## config.mk

```make
export PLATFORM = asap7
export DESIGN_NAME = fifo_pkt_reader
export DESIGN_NICKNAME = d
export VERILOG_FILES = /design/src/rtl/fifo_pkt_pkg.sv /design/src/rtl/fifo_pkt_reader.sv
export SDC_FILE = /design/constraint.sdc
export NUM_CORES = 1
export LEC_CHECK = 0
export ABC_CLOCK_PERIOD_IN_PS = 190
export BUFFER_PORTS_ARGS = -buffer_cell BUFx3_ASAP7_75t_R
export CAP_MARGIN = 20
export CORE_ASPECT_RATIO = 1.1
export CORE_UTILIZATION = 57
export CORNER = BC
export CTS_CLUSTER_DIAMETER = 20
export DETAILED_ROUTE_END_ITERATION = 10
export PLACE_DENSITY = 0.82
export SLEW_MARGIN = 20
export SYNTH_ARGS = -nofsm -noshare
export SYNTH_HDL_FRONTEND = slang
export SYNTH_SLANG_ARGS = --single-unit
```

## constraint.sdc

```tcl
# times in ps, capacitances in fF
create_clock -name R_CLK -period 190 [get_ports R_CLK]
set_input_delay 9.5 -clock R_CLK [delete_from_list [all_inputs] [get_ports R_CLK]]
set_output_delay 9.5 -clock R_CLK [all_outputs]
set_load 2 [all_outputs]
```

## src/rtl/fifo_pkt_pkg.sv

```systemverilog
// Types and helpers shared by the read-side packet reader and the planned
// write-side packet generator.
package fifo_pkt_pkg;

  typedef enum logic [1:0] {
    IDLE,
    STREAM,
    DRAIN
  } state_t;

  localparam int DEF_DATA_WIDTH = 8;
  localparam int DEF_PKT_SIZE   = 10;
  localparam int FOLD_W         = 64;

  // One checksum step; the first byte of a packet seeds the accumulator.
  function automatic logic [FOLD_W-1:0] xor_fold(input logic [FOLD_W-1:0] acc,
                                                  input logic [FOLD_W-1:0] data,
                                                  input logic              first);
    return first ? data : (acc ^ data);
  endfunction

endpackage

```

## src/rtl/fifo_pkt_reader.sv

```systemverilog
// Read-domain packet drain: pops the FIFO into a framed valid/ready stream,
// with per-packet XOR checksum, completion counter and underflow abort.
module fifo_pkt_reader
  import fifo_pkt_pkg::*;
#(
  parameter int DATA_WIDTH = DEF_DATA_WIDTH,
  parameter int PKT_SIZE   = DEF_PKT_SIZE,
  parameter int TIMEOUT    = 16,
  parameter int CNT_WIDTH  = 8
) (
  input  logic                  R_CLK,
  input  logic                  R_RST,
  input  logic                  EN,
  input  logic [DATA_WIDTH-1:0] RD_DATA,
  input  logic                  EMPTY,
  output logic                  R_INC,
  output logic [DATA_WIDTH-1:0] OUT_DATA,
  output logic                  OUT_VALID,
  input  logic                  OUT_READY,
  output logic                  OUT_FIRST,
  output logic                  OUT_LAST,
  output logic                  PKT_DONE,
  output logic [DATA_WIDTH-1:0] PKT_CSUM,
  output logic                  PKT_ERR,
  output logic [CNT_WIDTH-1:0]  PKT_COUNT,
  output logic                  BUSY
);

  localparam int IDX_W = $clog2(PKT_SIZE);
  localparam int TMR_W = $clog2(TIMEOUT + 1);
  localparam logic [IDX_W-1:0] IDX_LAST = IDX_W'(PKT_SIZE - 1);
  localparam logic [TMR_W-1:0] TMR_LAST = TMR_W'(TIMEOUT - 1);

  state_t                state, state_nxt;
  logic [IDX_W-1:0]      idx;
  logic [TMR_W-1:0]      timer;
  logic [DATA_WIDTH-1:0] acc;
  logic                  pop, abort, idx_last, in_pkt;

  assign idx_last = (idx == IDX_LAST);
  // Starvation only matters once a packet has actually started.
  assign in_pkt   = (state == STREAM) && (idx != '0);
  assign R_INC    = pop;
  assign PKT_DONE = OUT_VALID && OUT_READY && OUT_LAST;
  assign PKT_ERR  = abort;
  assign BUSY     = (state != IDLE);

  always_comb begin
    state_nxt = state;
    pop       = 1'b0;
    abort     = 1'b0;
    case (state)
      IDLE: if (EN && !EMPTY) state_nxt = STREAM;
      STREAM: begin
        pop   = !EMPTY && (!OUT_VALID || OUT_READY);
        abort = in_pkt && EMPTY && (timer == TMR_LAST);
        if (pop && idx_last) state_nxt = DRAIN;
        else if (abort)      state_nxt = IDLE;
      end
      DRAIN:   if (PKT_DONE) state_nxt = IDLE;
      default: state_nxt = IDLE;
    endcase
  end

  always_ff @(posedge R_CLK or negedge R_RST) begin
    if (!R_RST) state <= IDLE;
    else        state <= state_nxt;
  end

  always_ff @(posedge R_CLK or negedge R_RST) begin
    if (!R_RST) begin
      idx       <= '0;
      acc       <= '0;
      timer     <= '0;
      OUT_DATA  <= '0;
      OUT_VALID <= 1'b0;
      OUT_FIRST <= 1'b0;
      OUT_LAST  <= 1'b0;
    end else begin
      if (pop) begin
        OUT_DATA  <= RD_DATA;
        OUT_VALID <= 1'b1;
        OUT_FIRST <= (idx == '0);
        OUT_LAST  <= idx_last;
        idx       <= idx_last ? '0 : idx + 1'b1;
        acc       <= DATA_WIDTH'(xor_fold(FOLD_W'(acc), FOLD_W'(RD_DATA), idx == '0));
      end else begin
        if (OUT_READY) OUT_VALID <= 1'b0;
        // A byte already in the output register still drains after an abort.
        if (abort) begin
          idx <= '0;
          acc <= '0;
        end
      end
      if (pop || !in_pkt) timer <= '0;
      else if (EMPTY)     timer <= abort ? '0 : timer + 1'b1;
    end
  end

  always_ff @(posedge R_CLK or negedge R_RST) begin
    if (!R_RST) begin
      PKT_CSUM  <= '0;
      PKT_COUNT <= '0;
    end else if (PKT_DONE) begin
      PKT_CSUM  <= acc;
      PKT_COUNT <= PKT_COUNT + 1'b1;
    end
  end

endmodule
```

## asap7_excerpts/config.mk

```make
# Excerpt of asap7/config.mk
# The design's config.mk overrides what is set with ?=.
export DONT_USE_CELLS          = *x1p*_ASAP7* *xp*_ASAP7*
export DONT_USE_CELLS          += SDF* ICG*
export MIN_ROUTING_LAYER       ?= M2
export MIN_CLK_ROUTING_LAYER   ?= M4
export MAX_ROUTING_LAYER       ?= M7
```

## asap7_excerpts/tech.lef

```lef
# Excerpt of asap7/lef/asap7_tech_1x_201209.lef
LAYER M1
  TYPE ROUTING ;
  DIRECTION VERTICAL ;
  PITCH 0.036 ;
  WIDTH 0.018 ;
END M1
LAYER M2
  TYPE ROUTING ;
  DIRECTION HORIZONTAL ;
  WIDTH 0.018 ;
  PITCH 0.045 0.036 ;
END M2
LAYER M3
  TYPE ROUTING ;
  DIRECTION VERTICAL ;
  PITCH 0.036 ;
  WIDTH 0.018 ;
END M3
LAYER M4
  TYPE ROUTING ;
  DIRECTION HORIZONTAL ;
  PITCH 0.048 ;
  WIDTH 0.024 ;
END M4
LAYER M5
  TYPE ROUTING ;
  DIRECTION VERTICAL ;
  PITCH 0.048 ;
  WIDTH 0.024 ;
END M5
LAYER M6
  TYPE ROUTING ;
  DIRECTION HORIZONTAL ;
  PITCH 0.064 ;
  WIDTH 0.032 ;
END M6
LAYER M7
  TYPE ROUTING ;
  DIRECTION VERTICAL ;
  PITCH 0.064 ;
  WIDTH 0.032 ;
  TYPE ROUTING ;
  DIRECTION VERTICAL ;
END M7
# Excerpt of asap7/lef/asap7sc7p5t_28_R_1x_220121a.lef
SITE asap7sc7p5t
  CLASS CORE ;
  SIZE 0.054 BY 0.270 ;
END asap7sc7p5t
```

## asap7_excerpts/setRC.tcl

```tcl
# Excerpt of asap7/setRC.tcl
# Resistance in kohm and capacitance in fF, per um of wire. Final timing uses extracted values instead.
set_layer_rc -layer M2 -resistance 4.62311E-02 -capacitance 1.84542E-01
set_layer_rc -layer M3 -resistance 3.63251E-02 -capacitance 1.53955E-01
set_layer_rc -layer M4 -resistance 2.03083E-02 -capacitance 1.89434E-01
set_layer_rc -layer M5 -resistance 1.93005E-02 -capacitance 1.71593E-01
set_layer_rc -layer M6 -resistance 1.18619E-02 -capacitance 1.76146E-01
set_layer_rc -layer M7 -resistance 1.25311E-02 -capacitance 1.47030E-01
set_wire_rc -signal -resistance 3.23151E-02 -capacitance 1.73323E-01
set_wire_rc -clock -resistance 5.13971E-02 -capacitance 1.44549E-01
```

## asap7_excerpts/cells.lib

```liberty
/* Excerpt of the cell library that the flow read, with its values unchanged. Cells: for some kinds
   of gate, the type with the most total area after synthesis of run 1. It also covers part of the
   worst setup path after layout of run 1. Delay tables are given for some arcs of that path, cut to
   the rows and columns near its slews and loads. Of an arc's conditions, only those that set its
   delay on the path are kept. Further tables are examples, with their first few index points only.
   Units and nominal conditions, the same in each file, are given once. Everything else is left out.
   */
/* asap7/lib/NLDM/asap7sc7p5t_INVBUF_RVT_FF_nldm_220122.lib.gz */
library (asap7sc7p5t_INVBUF_RVT_FF_nldm_211120) {
  delay_model : table_lookup;
  capacitive_load_unit (1,ff);
  leakage_power_unit : "1pW";
  time_unit : "1ps";
  voltage_unit : "1V";
  input_threshold_pct_fall : 50;
  input_threshold_pct_rise : 50;
  nom_temperature : 0;
  nom_voltage : 0.77;
  output_threshold_pct_fall : 50;
  output_threshold_pct_rise : 50;
  slew_lower_threshold_pct_fall : 10;
  slew_lower_threshold_pct_rise : 10;
  slew_upper_threshold_pct_fall : 90;
  slew_upper_threshold_pct_rise : 90;
  operating_conditions (PVT_0P77V_0C) {
    process : 1;
    temperature : 0;
    voltage : 0.77;
  }
  lu_table_template (delay_template_7x7_x1) {
    variable_1 : input_net_transition;
    variable_2 : total_output_net_capacitance;
  }
  power_lut_template (power_template_7x7_x1) {
    variable_1 : input_transition_time;
    variable_2 : total_output_net_capacitance;
  }
  cell (BUFx10_ASAP7_75t_R) {
    area : 0.20412;
    pin (Y) {
      direction : output;
      function : "A";
      timing () {
        related_pin : "A";
        timing_sense : positive_unate;
        timing_type : combinational;
        cell_fall (delay_template_7x7_x1) {
          index_1 ("5, 10, 20");
          index_2 ("23.04, 46.08");
          values ( \
            "21.5712, 27.7819", \
            "23.202, 29.4263", \
            "26.5795, 32.8028" \
          );
        }
      }
    }
    pin (A) {
      direction : input;
      capacitance : 1.3354;
    }
  }
  cell (BUFx3_ASAP7_75t_R) {
    area : 0.08748;
    pin (Y) {
      direction : output;
      function : "A";
      timing () {
        related_pin : "A";
        timing_sense : positive_unate;
        timing_type : combinational;
        cell_fall (delay_template_7x7_x1) {
          index_1 ("10, 20");
          index_2 ("1.44, 2.88");
          values ( \
            "13.7892, 15.4008", \
            "16.8735, 18.4813" \
          );
        }
      }
    }
    pin (A) {
      direction : input;
      capacitance : 0.693513;
    }
  }
  cell (INVx1_ASAP7_75t_R) {
    area : 0.04374;
    leakage_power () {
      value : 32.6162;
    }
    pin (Y) {
      direction : output;
      function : "!A";
      internal_power () {
        related_pin : "A";
        rise_power (power_template_7x7_x1) {
          index_1 ("5, 10, 20");
          index_2 ("0.72, 1.44");
          values ( \
            "0.156114, 0.160783", \
            "0.150311, 0.153121", \
            "0.152338, 0.153436" \
          );
        }
      }
    }
    pin (A) {
      direction : input;
      capacitance : 0.683716;
    }
  }
}
/* asap7/lib/NLDM/asap7sc7p5t_OA_RVT_FF_nldm_211120.lib.gz */
library (asap7sc7p5t_OA_RVT_FF_nldm_211120) {
  lu_table_template (delay_template_7x7_x1) {
    variable_1 : input_net_transition;
    variable_2 : total_output_net_capacitance;
  }
  cell (OA211x2_ASAP7_75t_R) {
    area : 0.11664;
    pin (Y) {
      direction : output;
      function : "(A1 * B * C) + (A2 * B * C)";
      timing () {
        related_pin : "B";
        timing_sense : positive_unate;
        timing_type : combinational;
        when : "(A1 * !A2 * C)";
        cell_rise (delay_template_7x7_x1) {
          index_1 ("10, 20");
          index_2 ("1.44, 2.88");
          values ( \
            "21.0047, 23.8775", \
            "23.1398, 26.0131" \
          );
        }
      }
    }
    pin (A1) {
      direction : input;
      capacitance : 0.541166;
    }
    pin (A2) {
      direction : input;
      capacitance : 0.570419;
    }
    pin (B) {
      direction : input;
      capacitance : 0.437017;
    }
    pin (C) {
      direction : input;
      capacitance : 0.447261;
    }
  }
  cell (OA21x2_ASAP7_75t_R) {
    area : 0.10206;
    leakage_power () {
      value : 118.393;
    }
    pin (Y) {
      direction : output;
      function : "(A1 * B) + (A2 * B)";
    }
    pin (A1) {
      direction : input;
      capacitance : 0.618357;
    }
    pin (A2) {
      direction : input;
      capacitance : 0.64849;
    }
    pin (B) {
      direction : input;
      capacitance : 0.636321;
    }
  }
}
/* asap7/lib/NLDM/asap7sc7p5t_SIMPLE_RVT_FF_nldm_211120.lib.gz */
library (asap7sc7p5t_SIMPLE_RVT_FF_nldm_250407) {
  lu_table_template (delay_template_7x7) {
    variable_1 : input_net_transition;
    variable_2 : total_output_net_capacitance;
  }
  cell (NOR2x1_ASAP7_75t_R) {
    area : 0.08748;
    pin (Y) {
      direction : output;
      function : "(!A * !B)";
      timing () {
        related_pin : "A";
        timing_sense : negative_unate;
        timing_type : combinational;
        cell_fall (delay_template_7x7) {
          index_1 ("10, 20, 40");
          index_2 ("0.72, 1.44, 2.88");
          values ( \
            "8.47459, 10.2766, 13.7406", \
            "10.7685, 13.0528, 16.8839", \
            "13.8616, 16.8677, 21.8466" \
          );
        }
      }
    }
    pin (A) {
      direction : input;
      capacitance : 1.08944;
    }
    pin (B) {
      direction : input;
      capacitance : 1.10419;
    }
  }
  cell (OR4x2_ASAP7_75t_R) {
    area : 0.11664;
    pin (Y) {
      direction : output;
      function : "(A) + (B) + (C) + (D)";
      timing () {
        related_pin : "B";
        timing_sense : positive_unate;
        timing_type : combinational;
        cell_fall (delay_template_7x7) {
          index_1 ("10, 20");
          index_2 ("2.88, 5.76, 11.52");
          values ( \
            "34.1029, 39.3493, 47.9398", \
            "36.2135, 41.4584, 50.0531" \
          );
        }
      }
    }
    pin (A) {
      direction : input;
      capacitance : 0.656953;
    }
    pin (B) {
      direction : input;
      capacitance : 0.61397;
    }
    pin (C) {
      direction : input;
      capacitance : 0.611683;
    }
    pin (D) {
      direction : input;
      capacitance : 0.629715;
    }
  }
}
/* asap7/lib/NLDM/asap7sc7p5t_SEQ_RVT_FF_nldm_220123.lib */
library (asap7sc7p5t_SEQ_RVT_FF_nldm_220123) {
  lu_table_template (delay_template_7x7) {
    variable_1 : input_net_transition;
    variable_2 : total_output_net_capacitance;
  }
  power_lut_template (passive_power_template_7x1) {
    variable_1 : input_transition_time;
  }
  cell (DFFASRHQNx1_ASAP7_75t_R) {
    area : 0.37908;
    leakage_power () {
      value : 190.671;
    }
    pin (QN) {
      direction : output;
      function : "IQN";
      timing () {
        related_pin : "CLK";
        timing_sense : non_unate;
        timing_type : rising_edge;
        cell_rise (delay_template_7x7) {
          index_1 ("20, 40, 80");
          index_2 ("0.72, 1.44, 2.88, 5.76");
          values ( \
            "41.1668, 44.7092, 50.5411, 60.2201", \
            "45.1073, 48.6359, 54.4694, 64.1477", \
            "50.24, 53.786, 59.6159, 69.2883" \
          );
        }
      }
    }
    pin (CLK) {
      direction : input;
      capacitance : 0.503152;
      internal_power () {
        when : "(!D * !RESETN * !SETN * !QN)";
        rise_power (passive_power_template_7x1) {
          index_1 ("5, 10, 20");
          values ( \
            "0.3345, 0.32966, 0.324972" \
          );
        }
      }
    }
    pin (D) {
      direction : input;
      capacitance : 0.623429;
    }
    pin (RESETN) {
      direction : input;
      capacitance : 0.802909;
    }
    pin (SETN) {
      direction : input;
      capacitance : 1.16446;
    }
    ff (IQN,IQNN) {
      clear : "!SETN";
      clocked_on : "CLK";
      next_state : "!D";
      preset : "!RESETN";
    }
  }
}
```

==> After elaboration in Yosys (flattened, before gate mapping) <==
Index checks and enable logic that the tools add are counted.
{ "word_totals": {"register_bits": 46, "input_bits": 13, "out_inout_bits": 31, "wordCells": 60} }
{ "op_classes": {"add_sub_neg": 3, "n_eq_ne": 7, "muxes": 18, "n_bitwise": 1, "reduce_logical": 21} }
{ "op_table": {"columns": ["operator", "n"], "rows": [
  ["8-bit 2-to-1 mux", 3],
  ["5-bit 2-to-1 mux", 3],
  ["4-bit 2-to-1 mux", 3],
  ["8-bit by 1-bit adder with 8-bit output (second input constant)", 1],
  ["1-bit logical AND", 8],
  ["2-bit 2-to-1 mux", 4],
  ["2-bit nonzero test", 4],
  ["8-bit XOR", 1],
  ["2-bit one-hot mux with 3 select lines", 1],
  ["5-bit by 1-bit adder with 5-bit output (second input constant)", 1],
  ["5-bit by 4-bit == test with 1-bit output (second input constant)", 1],
  ["4-bit by 1-bit adder with 4-bit output (second input constant)", 1],
  ["4-bit == test (second input constant)", 1],
  ["4-bit zero test", 1],
  ["1-bit 2-to-1 mux", 4],
  ["2-bit != test (second input constant)", 2],
  ["4-bit nonzero test", 1],
  ["1-bit zero test", 3],
  ["3-bit by 1-bit != test with 1-bit output (second input constant)", 1],
  ["3-bit AND reduction", 1],
  ["2-bit by 1-bit == test with 1-bit output (second input constant)", 1],
  ["2-bit == test (second input constant)", 1],
  ["2-bit zero test", 1],
  ["1-bit logical OR", 2]
]} }

==> Logic depth before layout (Yosys ltp) <==
Gate-level depths: netlist of run 1.
{ "depth": {"depth_word": 8, "ltp_mapped": 6, "ltp_nobuf": 5} }

==> Least setup slack after synthesis of run 1 <==
OpenSTA, ideal clock, no wires.
{ "synth_path": {"kind": "reg-to-reg", "start": "register PKT_COUNT[0]", "end": "register PKT_COUNT[7]", "arrival_time_ps": 156.7, "required_time_ps": 174.7, "path_slack_ps": 18.0, "path_stages_with_launch": 5, "n_path_buf": 0, "cell_sequence": "DFFASRHQNx1 > OR3x1 > OR5x1 > OR4x1 > XNOR2x1"} }
{ "synth_between": {"elab_chain_cells": 1} }
{ "synth_lines": {"columns": ["element", "line_no", "rtl"], "rows": [
  ["from (decl)", "fifo_pkt_reader.sv:25", "output logic [CNT_WIDTH-1:0] PKT_COUNT,"],
  ["from (signal assigned)", "fifo_pkt_reader.sv:106", "PKT_COUNT <= PKT_COUNT + 1'b1;"],
  ["8-bit by 1-bit adder with 8-bit output", "fifo_pkt_reader.sv:106", null]
]} }
No other way between the ends.
A chain may end at the register's enable or synchronous reset.

==> Worst setup path after layout of run 1 <==
{ "layout_path": {"start": "register OUT_VALID", "end": "register acc[5]"} }
{ "layout_between": {"elab_chain_cells": 5, "elab_cells_between_ends": 6, "cone_classes": "mux: 2; reduce/logical: 4"} }
{ "layout_lines": {"columns": ["element", "line_no", "rtl"], "rows": [
  ["from (decl)", "fifo_pkt_reader.sv:18", "output logic OUT_VALID,"],
  ["from (signal assigned)", "fifo_pkt_reader.sv:76", "OUT_VALID <= 1'b0;"],
  ["from (signal assigned)", "fifo_pkt_reader.sv:82", "OUT_VALID <= 1'b1;"],
  ["from (signal assigned)", "fifo_pkt_reader.sv:88", "if (OUT_READY) OUT_VALID <= 1'b0;"],
  ["1-bit zero test *", "fifo_pkt_reader.sv:55", "pop = !EMPTY && (!OUT_VALID || OUT_READY);"],
  ["1-bit logical OR *", "fifo_pkt_reader.sv:55", null],
  ["1-bit logical AND *", "fifo_pkt_reader.sv:55", null],
  ["1-bit 2-to-1 mux *", "fifo_pkt_reader.sv:52", "case (state)"],
  ["8-bit 2-to-1 mux or 2-bit nonzero test (tied branches)", null, null],
  ["to (signal assigned)", "fifo_pkt_reader.sv:86", "acc <= DATA_WIDTH'(xor_fold(FOLD_W'(acc), FOLD_W'(RD_DATA), idx == '0));"],
  ["to (decl)", "fifo_pkt_reader.sv:37", "logic [DATA_WIDTH-1:0] acc;"]
]} }
Every way passes the cells marked *; elsewhere a longest branch is shown, timed or not.

==> The excerpt's cells in the synthesized netlist of run 1 <==
{ "synth_cell_usage": {"columns": ["cell_type", "n", "total_area_um2"], "rows": [
  ["DFFASRHQNx1", 46, 17.438],
  ["INVx1", 44, 1.925],
  ["OA21x2", 16, 1.633],
  ["OA211x2", 10, 1.166],
  ["BUFx3", 5, 0.437],
  ["NOR2x1", 3, 0.262],
  ["other types (20)", 118, 11.518],
  ["all cells", 242, 34.380]
]} }

==> Slew, load and delay along the final worst setup path of run 1 <==
With extracted wires. A load is pins plus wire; the timer also models wire resistance, so a delay can differ from the table's value at that load.
{ "layout_launch": {"kind": "reg-to-reg", "launch_clock_arrival_ps": 40.6} }
{ "layout_path_arcs": {"columns": ["cell_type", "arc", "edge_in_out", "wire_delay_in_ps", "in_slew_ps", "load_cap_fF", "arc_delay_ps"], "rows": [
  ["DFFASRHQNx1", "CLK->QN", "rise->rise", 0.0, 31.7, 2.06, 49.4],
  ["NOR2x1", "A->Y", "rise->fall", 0.1, 22.5, 0.98, 12.0],
  ["OR4x2", "B->Y", "fall->fall", 0.2, 12.6, 3.76, 36.1],
  ["BUFx3", "A->Y", "fall->fall", 0.2, 18.8, 2.46, 17.5],
  ["BUFx10", "A->Y", "fall->fall", 0.3, 8.0, 24.55, 21.3],
  ["OAI21x1", "A2->Y", "fall->rise", 4.8, 24.5, 0.60, 10.8],
  ["OA211x2", "B->Y", "rise->rise", 0.0, 12.4, 0.66, 19.9]
]} }
{ "layout_capture": {"arrival_time_ps": 213.5, "required_time_ps": 218.6, "path_slack_ps": 5.1} }

==> results.txt, run 1 <==
Hold Path Stages - 4
Max incr delay on CP - 49 ps
Final setup fails - 0
Placed inst area - 41.90 um^2
Max-Cap Viols - 0
Vias/cell - 6.057
Nets@finish - 374
CP Data Arrival Time - 213 ps
Clock transition at path regs - 32 ps
Clock buffer depth - 2
Slew Viols, Final - 0
Die Ht - 10.14 um
Design Area, Final - 44.89 um^2
Status - finished clean
Final setup TNS - 0 ps
Initial Util - 0.5979
Reg2reg setup slack - 5 ps
Unique masters post-synth - 26
RSZ-0062 raised after global routing - false
Hold path startpoint - RD_DATA[0]
Hold Path Class - input port to flop
Final Hold Vio Count - 0
Final Cycle Share - 0.9729
Max H-tree Level - 2
Design Power - 1.791 mW
Worst r2r dst - acc[5]$_DFFE_PN0P_
Port bufs - 43
Ys Warns - 1
Worst-Skew Late Latency - 41 ps
LEAKAGE - 22.57 nW
Pin count of the biggest net entering global routing - 47
Measured slew at the worst slew-check pin - 151.3 ps
DRT M2 WL - 215 um
Average size of a mapped cell - 0.1421 um^2
Number of fill cells - 298
Element type at the critical path start - flop
Routed M3 length - 331 um
DR iter-0 viols - 39
RePlAce Congestion - 0.5132
First-pass GRT wire length - 1.045 mm
CTS Root Cell - BUFx2
GRT Residual Overflow - 0
PD cells - 39890 nW/um^2
WL M4 - 59 um
Rows - 29
Seq cells post-synth - 46
Crit path cell chain - NOR2x1 -> OR4x2 -> BUFx3 -> BUFx10 -> OAI21x1 -> OA211x2
Vias in the first global route - 2439
Top sig layer - M5
Detailed Route WL - 631 um
Vias - 2544
CTS buffer count - 5
WL/cell - 1.502 um
CP Buf/Inv Count - 2
Crit path kind - flop to flop
CP endpoint kind - flop
CP max stage cell - DFFASRHQNx1
Post-DP HPWL - 449.2 um
Post-synthesis instance total - 242
Mapped Area - 34.38 um^2
Seq/Total Area, Yosys - 0.5072
Total die area - 95.39 um^2
Core Region - 57.50 um^2
Share of cells above drive strength 1 - 0.3923
Area growth from synthesis to layout - 30.58%
First drt pass iteration count - 4
Antenna diode count - 0
Antenna-violating nets left - 0
I/O pin count - 44
Clk sinks - 46
Worst Skew - 4.318 ps
Minimum clock period - 184.9 ps
Critical Path RT - 219 ps
DRC Markers - 0
VDD IR max - 8793 uV
Die Wd - 9.404 um
Largest driver fanout on the critical path - 27
R2R depth - 6
Max transition margin - 0.5273
GRT Util Overall - 0.08412
Hold worst-path end - OUT_DATA[0]$_DFFE_PN0P_
Critical path's top delay family - flip-flops
Worst r2r src - OUT_VALID$_DFFE_PN0P_
CTS tree - built
Highest Clock Rate - 5410 MHz
-- synth_stat cells --
cell / instances / area, um^2
OA211x2: 10 / 1.166
XNOR2x2: 5 / 0.8019
DFFASRHQNx1: 46 / 17.44
BUFx4f: 1 / 0.1166
XNOR2x1: 2 / 0.3499
NOR2x1: 3 / 0.2624
BUFx3: 5 / 0.4374
OR2x2: 2 / 0.1750
OA21x2: 16 / 1.633
OR4x1: 7 / 0.7144
TIEHIx1: 1 / 0.04374
OAI21x1: 14 / 1.633
BUFx2: 5 / 0.3645
INVx1: 44 / 1.925
INVx2: 3 / 0.1750
AND4x1: 3 / 0.3062
AO21x2: 1 / 0.1021
NAND2x1: 17 / 1.487
OR5x1: 1 / 0.1166
AND2x2: 15 / 1.312
NOR3x1: 2 / 0.3208
OR3x1: 18 / 1.575
OAI22x1: 1 / 0.1458
AO21x1: 14 / 1.225
AND3x1: 5 / 0.4374
AO32x1: 1 / 0.1166
-- worst register-to-register path, stage by stage, from the launching register on --
cell	delay, ps
DFFASRHQNx1	49
NOR2x1	12
OR4x2	36
BUFx3	18
BUFx10	22
OAI21x1	16
OA211x2	20
-- area by class of cell --
type | count | area [um^2] | share of cell area
tie | 46 | 2.012 | 0.04482
tap | 58 | 1.691 | 0.03767
clock inverter | 2 | 0.1750 | 0.003897
timing repair buffer | 78 | 6.765 | 0.1507
inverter | 47 | 2.172 | 0.04839
multi-input combinational | 137 | 14.04 | 0.3128
sequential | 46 | 17.44 | 0.3884
clock buffer | 6 | 0.5978 | 0.01332
-- registers in the layout, indices dropped and copies added (netlist names) --
signal / count
OUT_DATA: 8
PKT_COUNT: 8
PKT_CSUM: 8
acc: 8
timer: 5
idx: 4
state: 2
OUT_FIRST: 1
OUT_LAST: 1
OUT_VALID: 1
-- cells by family after synthesis --
group / Yosys count / share of synthesized area
and+or+nand+nor: 73 / 0.1951
buffers and inverters: 58 / 0.08779
AOI/OAI and AO/OA: 57 / 0.1751
DFF: 46 / 0.5072
xor gates and xnor gates: 7 / 0.03350
other: 1 / 0.001272
-- worst max-delay path by stage --
| stage | cells past startpoint | endpoint | from | slack, ps |
|---|---|---|---|---|
| finish | 6 | acc[5]$_DFFE_PN0P_ | OUT_VALID$_DFFE_PN0P_ | 5 |
| detailed placement | 5 | OUT_DATA[5]$_DFFE_PN0P_ | state[1]$_DFFE_PN0P_ | 15 |
| global route | 6 | acc[6]$_DFFE_PN0P_ | OUT_VALID$_DFFE_PN0P_ | 0.2 |
| global placement | 5 | acc[4]$_DFFE_PN0P_ | OUT_VALID$_DFFE_PN0P_ | 16 |
| CTS | 4 | PKT_ERR | idx[2]$_DFFE_PN0P_ | 1 |
| floorplan | 4 | PKT_COUNT[7]$_DFFE_PN0P_ | PKT_COUNT[0]$_DFFE_PN0P_ | 18 |
-- per-layer routing --
metal	vias up	global-route usage
M1	973	-
M2	1395	0.1755
M3	148	0.1826
M4	28	0.02685
M5	0	0.02420
M6	0	0
M7	-	0
-- through the flow --
step | hold slack (ps) | std cells | setup WS, ps | utilization
after global placement | 26.96 | 388 | 15.55 | 0.7287
after CTS | 1.364 | 416 | 1.064 | 0.7713
after detailed placement | 26.71 | 388 | 14.57 | 0.7287
final | 2.123 | 420 | 5.149 | 0.7807
after global routing | 0.6408 | 420 | 0.2057 | 0.7807
after floorplan | -7.404 | 287 | 18.00 | -
-- placed cells by master (no fill, tap or decap), types with 3 or more instances in the layout --
cell type	netlist	layout
AND2x2	15	15
AND3x1	5	5
AO21x1	14	14
BUFx2	5	21
BUFx3	5	60
DFFASRHQNx1	46	46
INVx1	44	43
NAND2x1	17	17
NOR2x1	3	3
OA211x2	10	10
OA21x2	16	16
OAI21x1	14	14
OR3x1	18	18
OR4x1	7	6
TIEHIx1	1	46
XNOR2x2	5	5
-- power by group --
group	internal (mW)	switching (mW)	total, mW
registers	0.549	0.0971	0.646
logic	0.504	0.435	0.940
clock network	0.0797	0.125	0.205
-- timing repair --
action	in CTS	in global routing
setup endpoints to repair	3	5
hold buffers	15	1
endpoints found under the hold margin	65	1
resized for setup	6	3
pin swaps	1	3
setup buffers	6	3
Note: power is estimated with default switching activity, not from simulation.
==> inputs of run 2 (changes only) <==
- CAP_MARGIN: 20 -> 25
- GPL_TIMING_DRIVEN: not set -> 0
==> results.txt, run 2 (same netlist as run 1, synthesis figures left out) <==
Rows - 29
DRC Markers - 0
Port bufs - 43
Post-placement setup slack - 6.054 ps
Hold worst-path end - OUT_DATA[3]$_DFFE_PN0P_
Area growth from synthesis to layout - 32.36%
Logic pwr share - 0.530
GRT Util Overall - 0.08684
Critical Path RT - 219 ps
VDD IR max - 8353 uV
Core Region - 57.50 um^2
Max-Cap Viols - 0
Clock transition at path regs - 34 ps
CTS buffer count - 5
Clk pwr share - 0.114
Detailed Route WL - 657 um
Int Pwr - 1.156 mW
Hold Path Stages - 4
Storage element area - 17.44 um^2
Final Hold Vio Count - 0
Slew Viols, Final - 0
Pin count of the biggest net entering global routing - 47
Nets@finish - 384
GRT Residual Overflow - 0
CP endpoint kind - flop
Worst r2r src - OUT_VALID$_DFFE_PN0P_
Highest Clock Rate - 5309 MHz
CTS Root Cell - BUFx2
I/O pin count - 44
Share of cells above drive strength 1 - 0.4086
Measured slew at the worst slew-check pin - 145.2 ps
Commonest non-fill, non-tap cell in the layout - BUFx3
RePlAce Congestion - 0.5182
CTS tree - built
Post-DP HPWL - 447.4 um
Sequential share of power - 0.356
Total die area - 95.39 um^2
PD cells - 40220 nW/um^2
Vias in the first global route - 2348
Design Area, Final - 45.50 um^2
Multi-input gate area - 14.04 um^2
Minimum clock period - 188.3 ps
Die Ht - 10.14 um
WL M4 - 64 um
WL/cell - 1.528 um
Hold Path Class - input port to flop
Vias - 2559
Final Cycle Share - 0.9913
Max H-tree Level - 2
Die Wd - 9.404 um
Reg2reg setup slack - 2 ps
Vias/cell - 5.951
Final setup margin - 1.655 ps
DRT M2 WL - 219 um
First-pass GRT wire length - 1.049 mm
R2R depth - 7
Hold path startpoint - RD_DATA[3]
Antenna diode count - 0
Largest driver fanout on the critical path - 13
LEAKAGE - 23.08 nW
Worst r2r dst - OUT_DATA[2]$_DFFE_PN0P_
Clock buffer depth - 2
Number of fill cells - 284
Worst-Skew Late Latency - 43 ps
NetSw - 0.6742 mW
Initial Util - 0.5979
Switch share - 0.3684
DR iter-0 viols - 41
RSZ-0062 raised after global routing - true
Crit path kind - flop to flop
Placed inst area - 41.80 um^2
Antenna-violating nets left - 0
Element type at the critical path start - flop
CP Data Arrival Time - 217 ps
First drt pass iteration count - 3
Most frequent cells in the layout - BUFx3, DFFASRHQNx1, TIEHIx1, INVx1, BUFx2
Status - finished clean
Max transition margin - 0.5463
Final setup fails - 0
Clk sinks - 46
Routed M3 length - 341 um
Final setup TNS - 0 ps
Worst Skew - 4.915 ps
## run 2: cell types whose count changed in the layout (fill, tap and decap cells not counted), sizes merged
cell / previous run / this run
BUF: 84 / 94
## run 2: worst max-delay path by stage
| stage | start | end | slack [ps] | depth (start not counted) |
|---|---|---|---|---|
| 2_1_floorplan | PKT_COUNT[0]$_DFFE_PN0P_ | PKT_COUNT[7]$_DFFE_PN0P_ | 18 | 4 |
| 3_3_place_gp | state[1]$_DFFE_PN0P_ | OUT_DATA[5]$_DFFE_PN0P_ | 7 | 6 |
| 3_5_place_dp | state[1]$_DFFE_PN0P_ | acc[4]$_DFFE_PN0P_ | 6 | 5 |
| 4_1_cts | idx[0]$_DFFE_PN0P_ | PKT_ERR | -5 | 6 |
| 5_1_grt | OUT_VALID$_DFFE_PN0P_ | R_INC | -0.6 | 5 |
| 6_report | OUT_VALID$_DFFE_PN0P_ | OUT_DATA[2]$_DFFE_PN0P_ | 2 | 7 |
## run 2: critical path, stage by stage, from the launching register on
cell and delay (ps):
DFFASRHQNx1 57, NOR2x1 12, OR4x1 30, BUFx3 16, INVx3 6, BUFx3 21, AND2x2 19, AO21x1 12
## run 2: cell type report
class | count | area share
well taps | 58 | 0.03717
plain buffers | 7 | 0.01218
tie cells | 46 | 0.04422
flip-flops and latches | 46 | 0.3832
clock inverters | 2 | 0.004165
repair buffers | 81 | 0.1500
inverters | 47 | 0.04742
clock buffers | 6 | 0.01314
multi-input cells | 137 | 0.3086
## run 2: power groups by stage
stage / registers (mW) / logic [mW] / clock network [mW]
after floorplan: 0.654 / 0.650 / 0
after global placement: 0.666 / 0.852 / 0
after detailed placement: 0.670 / 0.860 / 0
after CTS: 0.653 / 0.950 / 0.208
after global routing: 0.660 / 1.00 / 0.220
final: 0.651 / 0.970 / 0.209
## run 2: routing by layer
| metal | GRT usage | share of wire | up-vias |
|---|---|---|---|
| M7 | 0 | 0 | - |
| M6 | 0 | 0 | 0 |
| M5 | 0.03425 | 0.049 | 0 |
| M4 | 0.02728 | 0.097 | 32 |
| M3 | 0.1806 | 0.52 | 151 |
| M2 | 0.1831 | 0.33 | 1382 |
| M1 | - | - | 994 |
## run 2: timing repair
| item | CTS | global route |
|---|---|---|
| resized for setup | 8 | 2 |
| setup buffers | 12 | 8 |
| setup endpoints to repair | 7 | 19 |
| hold buffers | 15 | 3 |
| endpoints found under the hold margin | 65 | 3 |
| pin swaps | 4 | 6 |
## run 2: per-stage QoR
step / power (mW) / std cells / utilization / hold WS, ps
4_1_cts: 1.812 / 421 / 0.7799 / 1.031
2_1_floorplan: 1.304 / 287 / - / -7.404
3_3_place_gp: 1.518 / 388 / 0.7269 / 27.02
3_5_place_dp: 1.529 / 388 / 0.7269 / 27.74
6_report: 1.830 / 430 / 0.7913 / 1.623
5_1_grt: 1.883 / 430 / 0.7913 / 0.2773
==> inputs of run 3 (changes only) <==
- ABC_AREA: not set -> 1
- PLACE_DENSITY: 0.82 -> 0.81
- SKIP_CTS_REPAIR_TIMING: not set -> 1
==> results.txt, run 3 <==
Status - finished clean
GRT Util Overall - 0.08005
Average size of a mapped cell - 0.1428 um^2
Clock transition at path regs - 32 ps
Hold Path Stages - 5
Port bufs - 43
Mapped Area - 35.56 um^2
Synth area leaders - DFFASRHQNx1, AO21x1, INVx1
RePlAce Congestion - 0.5482
Hold worst-path end - acc[4]$_DFFE_PN0P_
Max H-tree Level - 2
LEAKAGE - 23.80 nW
Number of fill cells - 300
Clk sinks - 46
Post-DP HPWL - 464.5 um
GRT Residual Overflow - 0
Hold path startpoint - RD_DATA[4]
Rows - 30
Seq/Total Area, Yosys - 0.4904
DRC Markers - 0
Slew Viols, Final - 0
Final Hold Vio Count - 0
CP max stage cell - DFFASRHQNx1
Crit path kind - flop to flop
Vias/cell - 5.917
Clk pwr share - 0.088
NetSw - 0.7931 mW
CP endpoint kind - flop
Clock buffer depth - 2
Vias in the first global route - 2286
Total die area - 98.00 um^2
Switch share - 0.4070
R2R depth - 8
VDD IR max - 8802 uV
Max transition margin - 0.5037
Final Cycle Share - 0.9847
Critical Path RT - 217 ps
Post-synthesis instance total - 249
Final setup fails - 0
Worst r2r dst - idx[2]$_DFFE_PN0P_
First drt pass iteration count - 2
Die Ht - 10.28 um
Die Wd - 9.530 um
PD cells - 40690 nW/um^2
Commonest non-fill, non-tap cell in the layout - BUFx3
Int Pwr - 1.156 mW
WL M4 - 72 um
Worst-Skew Late Latency - 41 ps
CTS tree - built
I/O pin count - 44
Measured slew at the worst slew-check pin - 158.8 ps
Worst r2r src - state[1]$_DFFE_PN0P_
DR iter-0 viols - 21
Routed M3 length - 383 um
Minimum clock period - 187.1 ps
Antenna-violating nets left - 0
Reg2reg setup slack - 3 ps
Largest driver fanout on the critical path - 10
CTS buffer count - 5
Worst Skew - 4.190 ps
Hold Path Class - input port to flop
First-pass GRT wire length - 1.030 mm
Nets@finish - 408
Sequential share of power - 0.350
CTS Root Cell - BUFx2
Detailed Route WL - 703 um
Share of flip-flops with an asynchronous set or reset - 1.000
Final core occ - 0.7935
DRT M2 WL - 226 um
Ys Warns - 1
WL/cell - 1.542 um
Element type at the critical path start - flop
Share of cells above drive strength 1 - 0.3434
Antenna diode count - 0
Seq cells post-synth - 46
Pin count of the biggest net entering global routing - 47
Yosys top cell area share - 0.4904
Max-Cap Viols - 0
CP Data Arrival Time - 214 ps
Logic pwr share - 0.562
Commonest cells post-synth - INVx1, DFFASRHQNx1, AO21x1, AND3x1, NOR2x1
Most used DFF post-synth - DFFASRHQNx1
Max incr delay on CP - 56 ps
Final setup TNS - 0 ps
Core Region - 60.36 um^2
Area growth from synthesis to layout - 34.68%
Unique masters post-synth - 26
Initial Util - 0.5891
Count leader, synth - INVx1
Crit path cell chain - INVx3 -> NOR2x2 -> BUFx6f -> NAND2x2 -> BUFx3 -> OAI21x1 -> BUFx6f -> OAI21x1
Synth area leader - DFFASRHQNx1
Vias - 2698
Most frequent cells in the layout - BUFx3, INVx1, DFFASRHQNx1, TIEHIx1, BUFx2
Highest Clock Rate - 5345 MHz
## run 3: changes by cell type in the layout (fill, tap and decap cells not counted), sizes merged, moves of 9 or more
cell   before  now
AND2       15    3
AND3        5   20
AO21       15   30
BUF        94  108
NOR2        3   21
OA21       16    5
OA211      10    1
OAI22       1   10
OR3        18    0
## run 3: cell type report
class	instances	area, um^2	area share
Sequential cell	46	17.44	0.3641
Multi-Input combinational cell	142	15.00	0.3132
Timing Repair Buffer	94	7.888	0.1647
Inverter	52	2.391	0.04992
Tie cell	46	2.012	0.04201
Tap cell	60	1.750	0.03653
Buffer	8	0.8165	0.01705
Clock buffer	6	0.4374	0.009132
Clock inverter	2	0.1604	0.003349
## run 3: through the flow
stage / cell area [um^2] / std cells / setup WS [ps] / power, mW / hold WS (ps)
CTS: 43.64 / 405 / -24.10 / 1.799 / -21.27
detailed placement: 43.04 / 397 / 3.902 / 1.635 / 27.67
finish: 47.90 / 456 / 2.906 / 1.949 / 1.153
floorplan: 37.53 / 294 / 14.25 / 1.391 / -7.404
global route: 47.90 / 456 / -2.342 / 2.015 / 0.02783
global placement: 43.04 / 397 / 4.775 / 1.622 / 28.64
## run 3: kinds of logic (layout without fill, tap and decap cells)
kind of cell	count (synthesis)	count (layout)	share of synthesized area
flops	46	46	0.4904
buf+inv	60	162	0.08815
simple gates	79	79	0.2235
compound gates	56	56	0.1652
xor+xnor	7	7	0.03157
other cells	1	46	0.001230
## run 3: worst max-delay path by stage
stage,endpoint,startpoint,slack [ps]
6_report,idx[2]$_DFFE_PN0P_,state[1]$_DFFE_PN0P_,3
5_1_grt,idx[2]$_DFFE_PN0P_,state[1]$_DFFE_PN0P_,-2
4_1_cts,PKT_ERR,state[1]$_DFFE_PN0P_,-24
3_5_place_dp,idx[3]$_DFFE_PN0P_,state[1]$_DFFE_PN0P_,4
3_3_place_gp,idx[3]$_DFFE_PN0P_,state[1]$_DFFE_PN0P_,5
2_1_floorplan,idx[1]$_DFFE_PN0P_,state[1]$_DFFE_PN0P_,14
## run 3: layer usage
metal / share of wire / vias up / track usage
M7: 0 / - / 0
M6: 0 / 0 / 0
M5: 0.028 / 0 / 0.02453
M4: 0.10 / 28 / 0.02806
M3: 0.54 / 174 / 0.1649
M2: 0.32 / 1456 / 0.1736
M1: - / 1040 / -
## run 3: worst max-delay path: cells and delay by family (launching register included)
kind | cells | cell delay (ps)
buffers and inverters | 4 | 67
flip-flops | 1 | 56
AO/OA/AOI/OAI | 2 | 24
AND/OR/NAND/NOR | 2 | 23
## run 3: power by group through the flow
stage / sequential (mW) / clock (mW) / combinational [mW]
2_1_floorplan: 0.691 / 0 / 0.700
3_3_place_gp: 0.702 / 0 / 0.920
3_5_place_dp: 0.706 / 0 / 0.929
4_1_cts: 0.694 / 0.172 / 0.933
5_1_grt: 0.692 / 0.182 / 1.14
6_report: 0.682 / 0.172 / 1.09
